This run uses the ASAP7 PDK with modified .lib files. The gates' delay, capacitance and power values were changed, so the results differ from those of the original ASAP7. The other PDK files (.lef, .gds, wire RC) are unchanged.

[src/rtl/status_array_flush_engine.sv]
// status_array_flush_engine
// Initializes every row of a status array after reset. Afterwards it serves
// run-time flush requests over an inclusive row range with a per-block write
// mask. All state holds while the downstream stall input i_halt is high.
module status_array_flush_engine #(
    parameter int                    ADDR_WIDTH = 6,
    parameter int                    ROW_WIDTH  = 8,
    parameter int                    NUM_BLOCKS = 4,
    parameter logic [ROW_WIDTH-1:0]  INIT_VALUE = {ROW_WIDTH{1'b0}}
) (
    input  logic                  clk,
    input  logic                  arst_n,
    input  logic                  i_halt,
    input  logic                  i_flush_req,
    input  logic [ADDR_WIDTH-1:0] i_flush_start,
    input  logic [ADDR_WIDTH-1:0] i_flush_end,
    input  logic [NUM_BLOCKS-1:0] i_flush_mask,
    output logic [ADDR_WIDTH-1:0] o_addr,
    output logic [ROW_WIDTH-1:0]  o_data,
    output logic                  o_wen,
    output logic [NUM_BLOCKS-1:0] o_wmask,
    output logic                  o_valid,
    output logic                  o_init_complete,
    output logic                  o_ready,
    output logic                  o_flush_done,
    output logic                  o_flush_err
);

    typedef enum logic [1:0] {
        S_UNINIT = 2'd0,
        S_INIT   = 2'd1,
        S_FLUSH  = 2'd2,
        S_IDLE   = 2'd3
    } state_t;

    state_t                r_state;
    logic [ADDR_WIDTH-1:0] r_cnt;
    logic [ADDR_WIDTH-1:0] r_end;
    logic [NUM_BLOCKS-1:0] r_mask;
    logic [ADDR_WIDTH-1:0] r_addr;
    logic [ROW_WIDTH-1:0]  r_data;
    logic [NUM_BLOCKS-1:0] r_wmask;
    logic                  r_valid;
    logic                  r_init_complete;
    logic                  r_from_flush;
    logic                  r_flush_done;
    logic                  r_flush_err;

    logic                  w_ready;
    logic                  w_last;
    logic                  w_range_ok;

    // A request can only be taken once the last write has drained and
    // the downstream is not stalling.
    assign w_ready    = (r_state == S_IDLE) && !r_valid && !i_halt;
    // Equality test before incrementing lets the range end at the top row
    // without the counter ever wrapping.
    assign w_last     = (r_cnt == r_end);
    assign w_range_ok = (i_flush_start <= i_flush_end);

    // Walk/flush sequencer with registered write-port outputs.
    always_ff @(posedge clk or negedge arst_n) begin
        if (!arst_n) begin
            r_state         <= S_UNINIT;
            r_cnt           <= '0;
            r_end           <= '0;
            r_mask          <= '0;
            r_addr          <= '0;
            r_data          <= '0;
            r_wmask         <= '0;
            r_valid         <= 1'b0;
            r_init_complete <= 1'b0;
            r_from_flush    <= 1'b0;
            r_flush_done    <= 1'b0;
            r_flush_err     <= 1'b0;
        end else if (!i_halt) begin
            // Pulses last exactly one unstalled cycle.
            r_flush_done <= 1'b0;
            r_flush_err  <= 1'b0;
            case (r_state)
                S_UNINIT: begin
                    // Power-on walk covers the whole array with all blocks.
                    r_state <= S_INIT;
                    r_cnt   <= '0;
                    r_end   <= '1;
                    r_mask  <= '1;
                end
                S_INIT, S_FLUSH: begin
                    r_addr  <= r_cnt;
                    r_wmask <= r_mask;
                    r_data  <= INIT_VALUE;
                    r_valid <= 1'b1;
                    if (w_last) begin
                        r_state      <= S_IDLE;
                        r_from_flush <= (r_state == S_FLUSH);
                    end else begin
                        r_cnt <= r_cnt + ADDR_WIDTH'(1);
                    end
                end
                S_IDLE: begin
                    if (r_valid) begin
                        // Drain the final write; only a flush reports done.
                        r_addr          <= '0;
                        r_data          <= '0;
                        r_wmask         <= '0;
                        r_valid         <= 1'b0;
                        r_flush_done    <= r_from_flush;
                        r_from_flush    <= 1'b0;
                        r_init_complete <= 1'b1;
                    end else if (i_flush_req) begin
                        if (w_range_ok) begin
                            r_cnt   <= i_flush_start;
                            r_end   <= i_flush_end;
                            r_mask  <= i_flush_mask;
                            r_state <= S_FLUSH;
                        end else begin
                            r_flush_err <= 1'b1;
                        end
                    end
                end
                default: r_state <= S_UNINIT;
            endcase
        end
    end

    assign o_addr          = r_addr;
    assign o_data          = r_data;
    assign o_wen           = r_valid;
    assign o_wmask         = r_wmask;
    assign o_valid         = r_valid;
    assign o_init_complete = r_init_complete;
    assign o_ready         = w_ready;
    assign o_flush_done    = r_flush_done;
    assign o_flush_err     = r_flush_err;

endmodule

[config.mk]
export PLATFORM = asap7
export DESIGN_NAME = status_array_flush_engine
export DESIGN_NICKNAME = d
export VERILOG_FILES = /design/src/rtl/status_array_flush_engine.sv
export SDC_FILE = /design/constraint.sdc
export NUM_CORES = 1
export LEC_CHECK = 0
export BUFFER_PORTS_ARGS = -buffer_cell BUFx2_ASAP7_75t_R
export CAP_MARGIN = 40
export CORE_MARGIN = 0.75
export CORE_UTILIZATION = 31
export CORNER = TC
export CTS_CLUSTER_DIAMETER = 15
export CTS_CLUSTER_SIZE = 14
export DETAILED_ROUTE_END_ITERATION = 16
export PLACE_DENSITY = 0.54
export SLEW_MARGIN = 5
export SYNTH_ARGS = -nofsm -noshare
export SYNTH_HDL_FRONTEND = slang
export SYNTH_SLANG_ARGS = --single-unit
export TC_NLDM_LIB_FILES = /design/modified/asap7sc7p5t_AO_RVT_TT_nldm_211120.lib /design/modified/asap7sc7p5t_INVBUF_RVT_TT_nldm_220122.lib /design/modified/asap7sc7p5t_OA_RVT_TT_nldm_211120.lib /design/modified/asap7sc7p5t_SIMPLE_RVT_TT_nldm_211120.lib /design/modified/asap7sc7p5t_SEQ_RVT_TT_nldm_220123.lib
[constraint.sdc]
# times in ps, capacitances in fF
create_clock -name clk -period 341 [get_ports clk]
set_clock_uncertainty 20 [all_clocks]
set_input_delay 34.1 -clock clk [delete_from_list [all_inputs] [get_ports clk]]
set_output_delay 34.1 -clock clk [all_outputs]
set_load 5 [all_outputs]
[asap7_excerpts/config.mk]
# Excerpt of asap7/config.mk
# The design's config.mk overrides what is set with ?=.
export DONT_USE_CELLS          = *x1p*_ASAP7* *xp*_ASAP7*
export DONT_USE_CELLS          += SDF* ICG*
export PLACE_DENSITY ?= 0.60
export MIN_ROUTING_LAYER       ?= M2
export MIN_CLK_ROUTING_LAYER   ?= M4
export MAX_ROUTING_LAYER       ?= M7
[asap7_excerpts/tech.lef]
# Excerpt of asap7/lef/asap7_tech_1x_201209.lef
LAYER M1
  TYPE ROUTING ;
  DIRECTION VERTICAL ;
  PITCH 0.036 ;
  WIDTH 0.018 ;
END M1
LAYER M2
  TYPE ROUTING ;
  DIRECTION HORIZONTAL ;
  WIDTH 0.018 ;
  PITCH 0.045 0.036 ;
END M2
LAYER M3
  TYPE ROUTING ;
  DIRECTION VERTICAL ;
  PITCH 0.036 ;
  WIDTH 0.018 ;
END M3
LAYER M4
  TYPE ROUTING ;
  DIRECTION HORIZONTAL ;
  PITCH 0.048 ;
  WIDTH 0.024 ;
END M4
LAYER M5
  TYPE ROUTING ;
  DIRECTION VERTICAL ;
  PITCH 0.048 ;
  WIDTH 0.024 ;
END M5
LAYER M6
  TYPE ROUTING ;
  DIRECTION HORIZONTAL ;
  PITCH 0.064 ;
  WIDTH 0.032 ;
END M6
LAYER M7
  TYPE ROUTING ;
  DIRECTION VERTICAL ;
  PITCH 0.064 ;
  WIDTH 0.032 ;
  TYPE ROUTING ;
  DIRECTION VERTICAL ;
END M7
# Excerpt of asap7/lef/asap7sc7p5t_28_R_1x_220121a.lef
SITE asap7sc7p5t
  CLASS CORE ;
  SIZE 0.054 BY 0.270 ;
END asap7sc7p5t
[asap7_excerpts/setRC.tcl]
# Excerpt of asap7/setRC.tcl
# Resistance in kohm and capacitance in fF, per um of wire. Final timing uses extracted values instead.
set_layer_rc -layer M2 -resistance 4.62311E-02 -capacitance 1.84542E-01
set_layer_rc -layer M3 -resistance 3.63251E-02 -capacitance 1.53955E-01
set_layer_rc -layer M4 -resistance 2.03083E-02 -capacitance 1.89434E-01
set_layer_rc -layer M5 -resistance 1.93005E-02 -capacitance 1.71593E-01
set_layer_rc -layer M6 -resistance 1.18619E-02 -capacitance 1.76146E-01
set_layer_rc -layer M7 -resistance 1.25311E-02 -capacitance 1.47030E-01
set_wire_rc -signal -resistance 3.23151E-02 -capacitance 1.73323E-01
set_wire_rc -clock -resistance 5.13971E-02 -capacitance 1.44549E-01
[asap7_excerpts/modified/cells.lib]
/* Modified .lib (not the original ASAP7 values) */
/* Excerpt of the modified library that the flow read. It holds, for a selection of cell families,
   the type with the most total area after synthesis of run 1. It also covers part of the worst
   setup path after synthesis of run 1. Delay tables are given for some arcs of that path, cut to
   the rows and columns near its slews and loads. Of an arc's conditions, only those that set its
   delay on the path are kept. Further tables are examples, with their first few index points only.
   Units and nominal conditions, the same in each file, are given once. Everything else is left out.
   */
/* /design/modified/asap7sc7p5t_AO_RVT_TT_nldm_211120.lib (modified) */
library (asap7sc7p5t_AO_RVT_TT_nldm_211120) {
  delay_model : table_lookup;
  capacitive_load_unit (1,ff);
  leakage_power_unit : "1pW";
  time_unit : "1ps";
  voltage_unit : "1V";
  input_threshold_pct_fall : 50;
  input_threshold_pct_rise : 50;
  nom_voltage : 0.7;
  output_threshold_pct_fall : 50;
  output_threshold_pct_rise : 50;
  slew_lower_threshold_pct_fall : 10;
  slew_lower_threshold_pct_rise : 10;
  slew_upper_threshold_pct_fall : 90;
  slew_upper_threshold_pct_rise : 90;
  lu_table_template (delay_template_7x7_x1) {
    variable_1 : input_net_transition;
    variable_2 : total_output_net_capacitance;
  }
  cell (AO21x1_ASAP7_75t_R) {
    area : 0.08748;
    pin (Y) {
      direction : output;
      function : "(A1 * A2) + (B)";
      timing () {
        related_pin : "B";
        timing_sense : positive_unate;
        timing_type : combinational;
        when : "(!A1 * A2)";
        cell_fall (delay_template_7x7_x1) {
          index_1 ("5, 10, 20");
          index_2 ("1.44, 2.88, 5.76");
          values ( \
            "19.3276, 23.5936, 31.4279", \
            "20.339, 24.6025, 32.4414", \
            "22.3954, 26.6658, 34.5106" \
          );
        }
      }
    }
    pin (A1) {
      direction : input;
      capacitance : 0.689471;
    }
    pin (A2) {
      direction : input;
      capacitance : 0.706825;
    }
    pin (B) {
      direction : input;
      capacitance : 0.707714;
    }
  }
  cell (AO32x1_ASAP7_75t_R) {
    area : 0.11664;
    leakage_power () {
      value : 74.9372;
    }
    pin (Y) {
      direction : output;
      function : "(A1 * A2 * A3) + (B1 * B2)";
    }
    pin (A1) {
      direction : input;
      capacitance : 0.622975;
    }
    pin (A2) {
      direction : input;
      capacitance : 0.516921;
    }
    pin (A3) {
      direction : input;
      capacitance : 0.577005;
    }
    pin (B1) {
      direction : input;
      capacitance : 0.549383;
    }
    pin (B2) {
      direction : input;
      capacitance : 0.497405;
    }
  }
}
/* /design/modified/asap7sc7p5t_INVBUF_RVT_TT_nldm_220122.lib (modified) */
library (asap7sc7p5t_INVBUF_RVT_TT_nldm_211120) {
  lu_table_template (delay_template_7x7_x1) {
    variable_1 : input_net_transition;
    variable_2 : total_output_net_capacitance;
  }
  power_lut_template (power_template_7x7_x1) {
    variable_1 : input_transition_time;
    variable_2 : total_output_net_capacitance;
  }
  cell (BUFx2_ASAP7_75t_R) {
    area : 0.0729;
    leakage_power () {
      value : 162.347;
    }
    pin (Y) {
      direction : output;
      function : "A";
    }
    pin (A) {
      direction : input;
      capacitance : 0.78539;
    }
  }
  cell (BUFx6f_ASAP7_75t_R) {
    area : 0.1458;
    pin (Y) {
      direction : output;
      function : "A";
      timing () {
        related_pin : "A";
        timing_sense : positive_unate;
        timing_type : combinational;
        cell_rise (delay_template_7x7_x1) {
          index_1 ("20, 40");
          index_2 ("2.88, 5.76, 11.52");
          values ( \
            "16.3722, 18.3697, 21.8897", \
            "20.5095, 22.5683, 26.1269" \
          );
        }
      }
    }
    pin (A) {
      direction : input;
      capacitance : 1.76822;
    }
  }
  cell (INVx1_ASAP7_75t_R) {
    area : 0.04374;
    leakage_power () {
      value : 67.018;
    }
    pin (Y) {
      direction : output;
      function : "!A";
      timing () {
        related_pin : "A";
        timing_sense : negative_unate;
        timing_type : combinational;
        cell_rise (delay_template_7x7_x1) {
          index_1 ("5, 10");
          index_2 ("0.72, 1.44");
          values ( \
            "6.07829, 8.6603", \
            "7.65544, 10.222" \
          );
        }
      }
      internal_power () {
        related_pin : "A";
        rise_power (power_template_7x7_x1) {
          index_1 ("5, 10");
          index_2 ("0.72, 1.44, 2.88");
          values ( \
            "0.0984766, 0.101053, 0.102794", \
            "0.094152, 0.0965828, 0.0973272" \
          );
        }
      }
    }
    pin (A) {
      direction : input;
      capacitance : 0.867899;
    }
  }
}
/* /design/modified/asap7sc7p5t_OA_RVT_TT_nldm_211120.lib (modified) */
library (asap7sc7p5t_OA_RVT_TT_nldm_211120) {
  lu_table_template (delay_template_7x7_x1) {
    variable_1 : input_net_transition;
    variable_2 : total_output_net_capacitance;
  }
  cell (OA211x2_ASAP7_75t_R) {
    area : 0.11664;
    pin (Y) {
      direction : output;
      function : "(A1 * B * C) + (A2 * B * C)";
      timing () {
        related_pin : "A2";
        timing_sense : positive_unate;
        timing_type : combinational;
        cell_rise (delay_template_7x7_x1) {
          index_1 ("40, 80");
          index_2 ("1.44, 2.88, 5.76");
          values ( \
            "39.8812, 44.4877, 52.2239", \
            "48.5782, 53.3366, 61.193" \
          );
        }
      }
    }
    pin (A1) {
      direction : input;
      capacitance : 0.566187;
    }
    pin (A2) {
      direction : input;
      capacitance : 0.599613;
    }
    pin (B) {
      direction : input;
      capacitance : 0.456822;
    }
    pin (C) {
      direction : input;
      capacitance : 0.469167;
    }
  }
  cell (OAI22x1_ASAP7_75t_R) {
    area : 0.1458;
    leakage_power () {
      value : 109.085;
    }
    pin (Y) {
      direction : output;
      function : "(!A1 * !A2) + (!B1 * !B2)";
    }
    pin (A1) {
      direction : input;
      capacitance : 1.24151;
    }
    pin (A2) {
      direction : input;
      capacitance : 1.40151;
    }
    pin (B1) {
      direction : input;
      capacitance : 1.13535;
    }
    pin (B2) {
      direction : input;
      capacitance : 1.30128;
    }
  }
}
/* /design/modified/asap7sc7p5t_SIMPLE_RVT_TT_nldm_211120.lib (modified) */
library (asap7sc7p5t_SIMPLE_RVT_TT_nldm_211120) {
  lu_table_template (delay_template_7x7_x1) {
    variable_1 : input_net_transition;
    variable_2 : total_output_net_capacitance;
  }
  power_lut_template (power_template_7x7_x1) {
    variable_1 : input_transition_time;
    variable_2 : total_output_net_capacitance;
  }
  cell (AND2x2_ASAP7_75t_R) {
    area : 0.08748;
    leakage_power () {
      value : 98.8588;
    }
    pin (Y) {
      direction : output;
      function : "(A * B)";
    }
    pin (A) {
      direction : input;
      capacitance : 0.507492;
    }
    pin (B) {
      direction : input;
      capacitance : 0.552638;
    }
  }
  cell (AND2x4_ASAP7_75t_R) {
    area : 0.1458;
    pin (Y) {
      direction : output;
      function : "(A * B)";
      timing () {
        related_pin : "A";
        timing_sense : positive_unate;
        timing_type : combinational;
        cell_fall (delay_template_7x7_x1) {
          index_1 ("5, 10, 20, 40");
          index_2 ("5.76, 11.52");
          values ( \
            "22.3736, 27.6542", \
            "24.1266, 29.4089", \
            "27.8549, 33.1097", \
            "34.5488, 39.899" \
          );
        }
      }
    }
    pin (A) {
      direction : input;
      capacitance : 1.07396;
    }
    pin (B) {
      direction : input;
      capacitance : 1.03574;
    }
  }
  cell (MAJx2_ASAP7_75t_R) {
    area : 0.13122;
    leakage_power () {
      value : 249.734;
    }
    pin (Y) {
      direction : output;
      function : "(A * B) + (A * C) + (B * C)";
      timing () {
        related_pin : "A";
        timing_sense : positive_unate;
        timing_type : combinational;
        cell_rise (delay_template_7x7_x1) {
          index_1 ("5, 10, 20");
          index_2 ("1.44, 2.88, 5.76");
          values ( \
            "24.8594, 29.2706, 36.7606", \
            "26.5516, 30.9541, 38.4436", \
            "30.2623, 34.6476, 42.1362" \
          );
        }
      }
    }
    pin (A) {
      direction : input;
      capacitance : 0.776903;
    }
    pin (B) {
      direction : input;
      capacitance : 1.46602;
    }
    pin (C) {
      direction : input;
      capacitance : 1.24671;
    }
  }
  cell (NAND2x1_ASAP7_75t_R) {
    area : 0.08748;
    leakage_power () {
      value : 97.622;
    }
    pin (Y) {
      direction : output;
      function : "(!A) + (!B)";
      timing () {
        related_pin : "A";
        timing_sense : negative_unate;
        timing_type : combinational;
        cell_rise (delay_template_7x7_x1) {
          index_1 ("5, 10");
          index_2 ("0.72, 1.44, 2.88");
          values ( \
            "6.33003, 8.13819, 11.6649", \
            "7.37642, 9.24394, 12.7589" \
          );
        }
      }
    }
    pin (A) {
      direction : input;
      capacitance : 1.44567;
    }
    pin (B) {
      direction : input;
      capacitance : 1.44588;
    }
  }
  cell (NOR2x1_ASAP7_75t_R) {
    area : 0.08748;
    leakage_power () {
      value : 65.6502;
    }
    pin (Y) {
      direction : output;
      function : "(!A * !B)";
    }
    pin (A) {
      direction : input;
      capacitance : 1.1015;
    }
    pin (B) {
      direction : input;
      capacitance : 1.1189;
    }
  }
  cell (NOR2x2_ASAP7_75t_R) {
    area : 0.1458;
    pin (Y) {
      direction : output;
      function : "(!A * !B)";
      timing () {
        related_pin : "B";
        timing_sense : negative_unate;
        timing_type : combinational;
        cell_fall (delay_template_7x7_x1) {
          index_1 ("10, 20, 40");
          index_2 ("1.44, 2.88, 5.76");
          values ( \
            "7.15577, 9.07109, 12.8703", \
            "9.20696, 11.6571, 15.6129", \
            "12.0261, 15.3984, 20.5474" \
          );
        }
      }
    }
    pin (A) {
      direction : input;
      capacitance : 2.12387;
    }
    pin (B) {
      direction : input;
      capacitance : 2.25591;
    }
  }
  cell (OR3x1_ASAP7_75t_R) {
    area : 0.08748;
    leakage_power () {
      value : 90.8836;
    }
    pin (Y) {
      direction : output;
      function : "(A) + (B) + (C)";
      internal_power () {
        related_pin : "C";
        rise_power (power_template_7x7_x1) {
          index_1 ("5, 10");
          index_2 ("0.72, 1.44");
          values ( \
            "0.060857, 0.0634032", \
            "0.0586132, 0.0611121" \
          );
        }
      }
    }
    pin (A) {
      direction : input;
      capacitance : 0.839943;
    }
    pin (B) {
      direction : input;
      capacitance : 0.785348;
    }
    pin (C) {
      direction : input;
      capacitance : 0.785754;
    }
  }
  cell (OR4x1_ASAP7_75t_R) {
    area : 0.10206;
    pin (Y) {
      direction : output;
      function : "(A) + (B) + (C) + (D)";
      timing () {
        related_pin : "D";
        timing_sense : positive_unate;
        timing_type : combinational;
        cell_fall (delay_template_7x7_x1) {
          index_1 ("5, 10, 20, 40");
          index_2 ("0.72, 1.44, 2.88");
          values ( \
            "27.5055, 30.5586, 35.5078", \
            "28.2635, 31.3071, 36.2555", \
            "29.6617, 32.7211, 37.669", \
            "32.2209, 35.2713, 40.1942" \
          );
        }
      }
    }
    pin (A) {
      direction : input;
      capacitance : 0.846568;
    }
    pin (B) {
      direction : input;
      capacitance : 0.783634;
    }
    pin (C) {
      direction : input;
      capacitance : 0.777843;
    }
    pin (D) {
      direction : input;
      capacitance : 0.805469;
    }
  }
  cell (TIEHIx1_ASAP7_75t_R) {
    area : 0.04374;
    leakage_power () {
      value : 0.815455;
    }
    pin (H) {
      direction : output;
      function : "1";
    }
  }
  cell (XNOR2x2_ASAP7_75t_R) {
    area : 0.16038;
    leakage_power () {
      value : 253.095;
    }
    pin (Y) {
      direction : output;
      function : "(A * B) + (!A * !B)";
      timing () {
        related_pin : "A";
        timing_sense : positive_unate;
        timing_type : combinational;
        when : "B";
        cell_rise (delay_template_7x7_x1) {
          index_1 ("5, 10, 20");
          index_2 ("1.44, 2.88, 5.76");
          values ( \
            "16.9815, 19.8474, 24.769", \
            "17.8769, 20.7424, 25.665", \
            "19.6202, 22.4762, 27.3805" \
          );
        }
      }
    }
    pin (A) {
      direction : input;
      capacitance : 1.22555;
    }
    pin (B) {
      direction : input;
      capacitance : 1.18484;
    }
  }
}
/* /design/modified/asap7sc7p5t_SEQ_RVT_TT_nldm_220123.lib (modified) */
library (asap7sc7p5t_SEQ_RVT_TT_nldm_220123) {
  lu_table_template (delay_template_7x7) {
    variable_1 : input_net_transition;
    variable_2 : total_output_net_capacitance;
  }
  power_lut_template (passive_power_template_7x1) {
    variable_1 : input_transition_time;
  }
  cell (DFFASRHQNx1_ASAP7_75t_R) {
    area : 0.37908;
    leakage_power () {
      value : 193.332;
    }
    pin (QN) {
      direction : output;
      function : "IQN";
      timing () {
        related_pin : "CLK";
        timing_sense : non_unate;
        timing_type : rising_edge;
        cell_rise (delay_template_7x7) {
          index_1 ("5, 10");
          index_2 ("1.44, 2.88, 5.76");
          values ( \
            "40.0955, 46.1511, 56.1672", \
            "41.3189, 47.3786, 57.3953" \
          );
        }
      }
    }
    pin (CLK) {
      direction : input;
      capacitance : 0.486044;
      internal_power () {
        when : "(!D * !RESETN * !SETN * !QN)";
        rise_power (passive_power_template_7x1) {
          index_1 ("5, 10");
          values ( \
            "0.277695, 0.274672" \
          );
        }
      }
    }
    pin (D) {
      direction : input;
      capacitance : 0.589763;
    }
    pin (RESETN) {
      direction : input;
      capacitance : 0.776779;
    }
    pin (SETN) {
      direction : input;
      capacitance : 1.13342;
    }
    ff (IQN,IQNN) {
      clear : "!SETN";
      clocked_on : "CLK";
      next_state : "!D";
      preset : "!RESETN";
    }
  }
}
(results with the modified .lib)
* Use of the excerpt's cells after synthesis of run 1
Cells by type:
- DFFASRHQNx1 | number 33, total area 12.510 um^2
- OR3x1 | number 26, total area 2.274 um^2
- INVx1 | number 34, total area 1.487 um^2
- OAI22x1 | number 10, total area 1.458 um^2
- OA211x2 | number 11, total area 1.283 um^2
- BUFx2 | number 16, total area 1.166 um^2
- NAND2x1 | number 11, total area 0.962 um^2
- XNOR2x2 | number 6, total area 0.962 um^2
- AO32x1 | number 7, total area 0.816 um^2
- AO21x1 | number 9, total area 0.787 um^2
- BUFx6f | number 2, total area 0.292 um^2
- AND2x2 | number 2, total area 0.175 um^2
- NOR2x1 | number 2, total area 0.175 um^2
- AND2x4 | number 1, total area 0.146 um^2
- NOR2x2 | number 1, total area 0.146 um^2
- MAJx2 | number 1, total area 0.131 um^2
- OR4x1 | number 1, total area 0.102 um^2
- TIEHIx1 | number 1, total area 0.044 um^2
- types not in the excerpt (16) | number 30, total area 3.630 um^2
- total | number 204, total area 28.548 um^2

* Worst setup path after synthesis of run 1, arc by arc
OpenSTA, ideal clock, no wires.
Launch: path kind register to register, clock arrival at the launching flip-flop 0.0 ps
Arc by arc:
- DFFASRHQNx1 | timing arc CLK->QN, edges rise->rise, input slew 0.0 ps, fanout 1, load 1.77 fF, arc delay 40.2 ps, output arrival 40.2 ps
- BUFx6f | timing arc A->Y, edges rise->rise, input slew 20.8 ps, fanout 10, load 10.28 fF, arc delay 21.3 ps, output arrival 61.5 ps
- NOR2x2 | timing arc B->Y, edges rise->fall, input slew 16.1 ps, fanout 3, load 2.14 fF, arc delay 9.5 ps, output arrival 71.0 ps
- AO21x1 | timing arc A1->Y, edges fall->fall, input slew 10.8 ps, fanout 3, load 2.96 fF, arc delay 24.3 ps, output arrival 95.3 ps
- OR4x1 | timing arc D->Y, edges fall->fall, input slew 19.6 ps, fanout 1, load 0.71 fF, arc delay 29.6 ps, output arrival 124.9 ps
- AO21x1 | timing arc B->Y, edges fall->fall, input slew 10.5 ps, fanout 2, load 1.54 fF, arc delay 20.7 ps, output arrival 145.6 ps
- AND2x4 | timing arc A->Y, edges fall->fall, input slew 12.2 ps, fanout 5, load 7.20 fF, arc delay 26.3 ps, output arrival 171.9 ps
- AOI21x1 | timing arc B->Y, edges fall->rise, input slew 16.8 ps, fanout 10, load 5.99 fF, arc delay 28.1 ps, output arrival 200.0 ps
- OA211x2 | timing arc A2->Y, edges rise->rise, input slew 47.0 ps, fanout 1, load 0.59 fF, arc delay 38.7 ps, output arrival 238.7 ps
End of the path: arrival time 238.7 ps, required time 305.7 ps, setup slack 67.0 ps

(results with the modified .lib)
==> flow_summary.yaml, run 1 <==
status:
  status: "finished, final reports clean"
setup_path:
  cp_num_buf_inv: 0
  timing.rr.start: "r_cnt[5]"
  cp.depth: 6
  timing.rr.end: "r_cnt[1]"
  cp-endpoint: "r_cnt[1]"
  rrSetupSlack_ps: 34
  cp-start-kind: "register"
  worstSetupPathType: "register to register"
  slowest_stage: "DFFASRHQNx1"
  crit_required_ps: 353
  r2r_cells: 6
  cpPeakStageDelay_ps: 64
  critical_path.endpoint_type: "register"
  path_cells: "XNOR2x2 -> AND4x1 -> AND3x2 -> AO22x1 -> AOI221x1 -> AOI21x1"
  crit_arrival_ps: 319
  cp_top_family: "compound AO/OA/AOI/OAI gates"
  path_max_fanout: 10
  crit_start: "r_cnt[5]"
logic_synthesis:
  synth_warnings: 1
  syn_avg_cell_area_sq_um: 0.140
  yosysUniqueCellTypes: 34
  synth_cells: 204
  synth_common_cells: "INVx1, DFFASRHQNx1, OR3x1"
  synth_ff_type: "DFFASRHQNx1"
  ys_seq_area_share_pct: 43.8
  synth.largest_area_cell: "DFFASRHQNx1"
  synthTopCellsByArea: "DFFASRHQNx1, OR3x1, INVx1, OAI22x1, OA211x2"
  synthArstFlopShare_pct: 100
  synth-seq-cells: 33
  post-synth-top-area-fraction_pct: 43.8
  netlist_area_sq_um: 28.5
  synth.most_common_cell: "INVx1"
floorplan:
  core_area_sq_um: 90.3
  die_x_um: 11.1
  initial_core_util_pct: 31.6
  io_pins: 44
  fp.dieH_um: 11.1
  rows: 35
  fp.dieArea_sq_um: 123
layout:
  final_util_pct: 38.7
  final_cell_area_sq_um: 34.9
  final_cells: 350
  fin_nets: 299
  antenna_cells: 0
  area_delta_synth_final_pct: 22.4
  layout-drive-gt1-share_pct: 32.9
drt:
  wl_m2_um: 238
  dr.pass1.iters: 2
  drt_iter0_drc: 54
  post-route-drc-count: 0
  drtAntennaViolNets: 0
  vias_per_cell: 6.01
  wl_um: 584
  wl_m3_um: 275
  wl_m4_um: 46
  routedWlPerCell_um: 1.67
  vias: 2105
sta:
  slew_headroom_pct: 60.1
  rsz0062_at_grt: "no"
  drv_slew: 0
  tns_ps: 0
  fin_crit_sh_pct: 90.0
  post-route-min-period_ps: 307
  hold_viol: 0
  setup-violations-final: 0
  fmaxAchievable_mhz: 3260
  worst_pin_slew_ps: 128
pwr:
  ir_drop_mv: 4.31
  powerDensity_nw_per_um2: 20600
  total_power_uw: 720
  p_leak_nw: 18.9
hold_path:
  hold_depth: 4
  min_path_type: "input pin to register"
  min-delay-start: "i_flush_start[1]"
clocking:
  postCtsSetupRepairBufs: 0
  ctsHoldBuffers: 6
  cts_buffers: 5
  clk_pin_slew_worst_paths_ps: 30
  cts_tree: "built"
  cts.sinks: 33
  clock-root-buffer: "BUFx2"
  ctsResizeCount: 0
  h-tree-depth: 2
  clk_path_buf_depth: 2
  clk_latency_ps: 47
global_route:
  grt_max_degree: 34
  grt_pass1_wl_um: 940
  track_usage_pct: 6.01
  grt_pass1_vias: 1961
  overflow: 0
place:
  numPortBuffers: 35
  place.gp.congestion: 0.541
  placed_area_sq_um: 33.7
  place_inst: 336
  dp_hpwl_um: 437
flow_run:
  timing.max_cap.violations: 0
==> worst register-to-register path, stage delays in order (launching register included) <==
cell,delay [ps]
DFFASRHQNx1,64
XNOR2x2,29
AND4x1,31
AND3x2,42
AO22x1,63
AOI221x1,30
AOI21x1,14
==> per-stage QoR <==
step	hold slack [ps]	worst slack, ps
floorplan	-0.925	67.0
finish	3.40	33.9
detailed placement	20.5	30.4
global placement	20.5	29.3
global route	1.47	26.4
CTS	2.17	35.6
==> per-layer routing <==
layer	vias up	GRT usage [%]	part of all wire, %
M1	798	-	-
M4	31	2.30	7.9
M7	-	0	0
M3	122	11.5	47
M2	1154	13.8	41
M6	0	0	0
M5	0	1.91	4.1
==> logic make-up after synthesis <==
group / count (synthesis) / share of synthesized area [%]
AND/OR/NAND/NOR: 50 / 15.9
AO/OA/AOI/OAI: 56 / 23.5
adder cells (fa/ha/maj): 1 / 0.460
XOR/XNOR: 8 / 4.49
flip-flops: 33 / 43.8
buffers and inverters: 54 / 11.5
other: 2 / 0.306
==> worst min-delay path by stage <==
stage,slack (ps),end
floorplan,-0.9,o_addr[0]
global placement,20,o_init_complete
detailed placement,21,o_init_complete
CTS,2,r_cnt[1]
global route,1,r_cnt[1]
finish,3,r_cnt[1]
==> registers in the layout (all words and copies together) (netlist names), 2 cells and up <==
signal and count:
r_mask 4, r_cnt 6, r_end 6, o_wmask 4, o_addr 6, r_state 2
==> power by group <==
| part | leakage, nW | internal, mW | switching [mW] |
|---|---|---|---|
| combinational | 13.9 | 0.162 | 0.242 |
| clock | 1.05 | 0.0299 | 0.0445 |
| sequential | 3.99 | 0.189 | 0.0523 |
==> cell usage in the layout (no fill, tap or decap), types with 2 or more instances in the layout <==
cell and instances:
BUFx2 46, INVx1 34, DFFASRHQNx1 33, TIEHIx1 33
OR3x1 26, OA211x2 11, NAND2x1 11, OAI22x1 10
AO21x1 9, TIELOx1 8, BUFx3 8, AO32x1 7
XNOR2x2 6, OA21x2 6, AOI21x1 5, OR2x2 3
AND2x2 2, AO22x1 2, XOR2x2 2, NOR2x1 2
OAI21x1 2
==> area by class of cell <==
cell class	count	area, sq um
repair buffers	49	3.69
clock inverters	1	0.0729
tie cells	41	1.79
flip-flops and latches	33	12.5
fillers	473	55.4
inverters	34	1.49
well taps	70	2.04
multi-input cells	115	12.7
clock buffers	7	0.685
Power figures use the tool's default switching activity.
==> inputs of run 2 (changes only) <==
- CORE_UTILIZATION: 31 -> 28
- PLACE_DENSITY: 0.54 -> 0.5
(results with the modified .lib)
==> run 2 against run 1 <==
Effect of this change: sequential share of layout area about the same; register-to-register slack about the same; combinational power down 1%; largest power group unchanged; wire length up 4.8%; sequential power up 2%.
==> flow_summary.yaml, run 2 (synthesis gave the netlist of run 1 again) <==
floorplan:
  core_area_sq_um: 100
  die_x_um: 11.6
  fp.dieArea_sq_um: 134
  io_pins: 44
  initial_core_util_pct: 28.5
  fp.dieH_um: 11.6
  rows: 37
clocking:
  clk_path_buf_depth: 2
  clock-root-buffer: "BUFx2"
  cts_tree: "built"
  cts.sinks: 33
  h-tree-depth: 2
  clk_pin_slew_worst_paths_ps: 30
  clk_latency_ps: 46
  cts_buffers: 5
setup_path:
  path_max_fanout: 10
  cp-endpoint: "r_cnt[1]"
  critical_path.endpoint_type: "register"
  r2r_cells: 6
  timing.rr.end: "r_cnt[1]"
  crit_required_ps: 353
  crit_arrival_ps: 320
  rrSetupSlack_ps: 33
  cp-start-kind: "register"
  timing.rr.start: "r_cnt[5]"
  worstSetupPathType: "register to register"
  crit_start: "r_cnt[5]"
layout:
  antenna_cells: 0
  area_delta_synth_final_pct: 22.4
  fin_nets: 299
  final_cells: 354
  most-common-layout-cells: "BUFx2, INVx1, DFFASRHQNx1, TIEHIx1, OR3x1"
  mostFrequentLayoutCell: "BUFx2"
  layout-drive-gt1-share_pct: 32.9
  fillers: 524
drt:
  drt_iter0_drc: 74
  drtAntennaViolNets: 0
  dr.pass1.iters: 3
  wl_um: 612
  vias_per_cell: 5.91
  post-route-drc-count: 0
  routedWlPerCell_um: 1.73
  vias: 2092
pwr:
  power.internal_uw: 372
  p_leak_nw: 18.7
  ir_drop_mv: 3.93
  total_power_uw: 713
  power_frac_clock_pct: 9.6
  comb_power_share_pct: 55.8
  powerDensity_nw_per_um2: 20400
  p_seq_share_pct: 34.6
  switching_share_pct: 47.8
  p_sw_uw: 341
place:
  place_inst: 339
  preCtsSetupSlack_ps: 29.2
  place.gp.congestion: 0.538
  numPortBuffers: 35
  dp_hpwl_um: 451
sta:
  tns_ps: 0
  hold_viol: 0
  post-route-min-period_ps: 308
  drv_slew: 0
  worst_slack_ps: 32.9
  setup-violations-final: 0
  worst_pin_slew_ps: 136
  fin_crit_sh_pct: 90.4
  slew_headroom_pct: 57.5
  fmaxAchievable_mhz: 3250
  rsz0062_at_grt: "no"
status:
  status: "finished, final reports clean"
hold_path:
  min_path_type: "input pin to register"
global_route:
  grt_pass1_vias: 2005
  grt_pass1_wl_um: 992
  track_usage_pct: 5.76
  grt_max_degree: 34
  overflow: 0
flow_run:
  timing.max_cap.violations: 0
## run 2: what timing repair did
action / CTS / global route
endpoints found under the setup margin: 0 / 0
resized for setup: 0 / 0
hold buffers: 7 / 0
hold endpoints to repair: 30 / 0
setup buffers: 0 / 0
## run 2: final cells by class
class                           count  area, sq um  area share [%]
Inverter                           34         1.49            4.26
Timing Repair Buffer               49         3.67            10.5
Clock buffer                        7        0.598            1.71
Clock inverter                      1       0.0729           0.209
Tie cell                           41         1.79            5.13
Tap cell                           74         2.16            6.17
Sequential cell                    33         12.5            35.8
Multi-Input combinational cell    115         12.7            36.2
## run 2: metrics by stage
stage          area, sq um  utilization (%)  hold WS [ps]
5_1_grt               34.9             34.8          1.74
3_3_place_gp          33.8             33.7          20.4
4_1_cts               34.9             34.8          2.83
2_1_floorplan         30.3                -        -0.925
6_report              34.9             34.8          3.43
3_5_place_dp          33.8             33.7          20.6
## run 2: per-layer routing
metal	up-vias	GRT usage [%]	part of all wire (%)	wire length, um
M7	-	0	0	0
M3	95	11.6	48	291
M5	0	1.50	3.4	21
M6	0	0	0	0
M4	30	1.89	6.9	42
M1	798	-	-	-
M2	1169	13.1	42	256
## run 2: power by group through the flow
stage,registers (mW),clock network [mW],logic [mW]
global route,0.251,0.0737,0.417
global placement,0.251,0,0.397
floorplan,0.243,0,0.353
finish,0.246,0.0687,0.398
CTS,0.247,0.0705,0.401
detailed placement,0.251,0,0.398
## run 2: worst min path at each step
| stage | from | to | slack [ps] | cells past startpoint |
|---|---|---|---|---|
| after floorplan | arst_n | o_addr[0] | -0.9 | 0 |
| after CTS | i_flush_start[1] | r_cnt[1] | 3 | 4 |
| after detailed placement | o_init_complete | o_init_complete | 21 | 1 |
| final | i_flush_start[1] | r_cnt[1] | 3 | 4 |
| after global routing | i_flush_start[1] | r_cnt[1] | 2 | 4 |
| after global placement | o_init_complete | o_init_complete | 20 | 1 |
## run 2: critical path, stage by stage, from the launching register on
cell and delay [ps]:
DFFASRHQNx1 65, XNOR2x2 28, AND4x1 31, AND3x2 42, AO22x1 62, AOI221x1 30, AOI21x1 14
==> inputs of run 3 (changes only) <==
- CORE_UTILIZATION: 28 -> 55
- PLACE_DENSITY: 0.5 -> 0.83
(results with the modified .lib)
==> run 3 against run 2 <==
Effect of this change: first-iteration DRC count fell by 51%; sequential power rose by 2%; highest routed layer unchanged; total power fell by 1.7%; via count rose by 1.3%; die area fell by 44%; sequential share of layout area rose by 0.97 points; register-to-register slack barely moved; clock-buffer cell count did not move; largest power group unchanged.
==> flow_summary.yaml, run 3 (synthesis gave the netlist of run 1 again) <==
floorplan:
  fp.dieArea_sq_um: 75.8
  initial_core_util_pct: 56.6
  fp.dieH_um: 8.70
  rows: 26
  die_x_um: 8.70
  core_area_sq_um: 50.4
  io_pins: 44
drt:
  drtAntennaViolNets: 0
  wl_m3_um: 273
  maxUsedRoutingLayer: "M5"
  wl_m2_um: 190
  wl_um: 548
  post-route-drc-count: 0
  dr.pass1.iters: 4
  wl_m4_um: 59
  vias: 2120
  routedWlPerCell_um: 1.67
  vias_per_cell: 6.44
  drt_iter0_drc: 36
sta:
  slew_headroom_pct: 59.9
  drv_slew: 0
  rsz0062_at_grt: "no"
  post-route-min-period_ps: 308
  fmaxAchievable_mhz: 3250
  fin_crit_sh_pct: 90.2
  tns_ps: 0
  hold-worst-slack_ps: 5.03
  hold_viol: 0
  setup-violations-final: 0
  worst_pin_slew_ps: 128
place:
  placed_area_sq_um: 33.0
  place.gp.congestion: 0.505
  numPortBuffers: 35
  dp_hpwl_um: 402
global_route:
  track_usage_pct: 9.20
  overflow: 0
  grt_max_degree: 34
  grt_pass1_wl_um: 879
  grt_pass1_vias: 1943
setup_path:
  crit_arrival_ps: 318
  cp-start-kind: "register"
  worstSetupPathType: "register to register"
  critical_path.endpoint_type: "register"
  crit_required_ps: 351
  path_max_fanout: 10
layout:
  antenna_cells: 0
  final_cell_area_sq_um: 34.0
  final_util_pct: 67.5
  fillers: 278
  layout-drive-gt1-share_pct: 32.1
  fin_nets: 297
  most-common-layout-cells: "BUFx2, INVx1, DFFASRHQNx1, TIEHIx1, OR3x1"
  area_delta_synth_final_pct: 19.2
  mostFrequentLayoutCell: "BUFx2"
pwr:
  p_sw_uw: 333
  p_leak_nw: 18.3
  comb_power_share_pct: 55.8
  ir_drop_mv: 4.04
  p_seq_share_pct: 35.6
  power.internal_uw: 368
  powerDensity_nw_per_um2: 20600
  power_frac_clock_pct: 8.6
  total_power_uw: 701
  switching_share_pct: 47.5
clocking:
  h-tree-depth: 2
  clk_path_buf_depth: 2
  cts_buffers: 5
  cts_tree: "built"
  clk_pin_slew_worst_paths_ps: 26
  cts.sinks: 33
  clk_latency_ps: 45
  clock-root-buffer: "BUFx2"
  postCtsSetupRepairBufs: 0
status:
  status: "finished, final reports clean"
flow_run:
  timing.max_cap.violations: 0
hold_path:
  min_path_type: "input pin to asynchronous set/reset pin"
run 3: cell count changes in the layout (fill, tap and decap cells not counted), sizes merged:
cell,delta
BUF,-2
INV,-1
run 3: timing repair:
action	4_1_cts	5_1_grt
hold buffers	5	1
endpoints found under the setup margin	0	0
hold endpoints to repair	37	1
resized for setup	0	0
run 3: final cells by class:
| class | count | area, sq um | share of cell area, % |
|---|---|---|---|
| repair buffers | 47 | 3.51 | 10.3 |
| flip-flops and latches | 33 | 12.5 | 36.8 |
| multi-input cells | 115 | 12.7 | 37.2 |
| clock buffers | 7 | 0.554 | 1.63 |
| inverters | 34 | 1.49 | 4.37 |
| tie cells | 41 | 1.79 | 5.27 |
| well taps | 52 | 1.52 | 4.46 |
run 3: metrics by stage:
step	worst slack [ps]	cells
final	33.3	329
after global routing	24.2	329
after floorplan	67.0	243
after global placement	37.6	316
after CTS	34.6	328
after detailed placement	33.8	316
run 3: routing by layer:
metal | vias to the layer above | global-route usage [%]
M7 | - | 0
M6 | 0 | 0
M5 | 0 | 3.18
M4 | 35 | 2.81
M3 | 156 | 18.0
M2 | 1136 | 20.9
M1 | 793 | -
run 3: power by group through the flow:
stage	clock network, mW	logic [mW]	registers (mW)
finish	0.0603	0.391	0.250
global route	0.0646	0.408	0.254
CTS	0.0608	0.390	0.250
detailed placement	0	0.388	0.254
global placement	0	0.384	0.253
floorplan	0	0.353	0.243
run 3: worst max-delay path, stage by stage (launching register included):
cell and delay [ps]:
DFFASRHQNx1 64, XNOR2x2 28, AND4x1 30, AND3x2 43
AO22x1 62, AOI221x1 30, AOI21x1 15
run 3: worst paths after layout:
kind | start | to | slack [ps] | depth (start not counted)
setup / recovery | r_cnt[5] | r_cnt[1] | 33 | 6
max in group asynchronous | arst_n | o_flush_done | 263 | 2
hold / removal | arst_n | o_addr[5] | 5 | 2
setup reg to reg | r_cnt[5] | r_cnt[1] | 33 | 6
hold reg to reg | o_init_complete | o_init_complete | 20 | 1
min in group clk | i_flush_start[1] | r_cnt[1] | 7 | 4
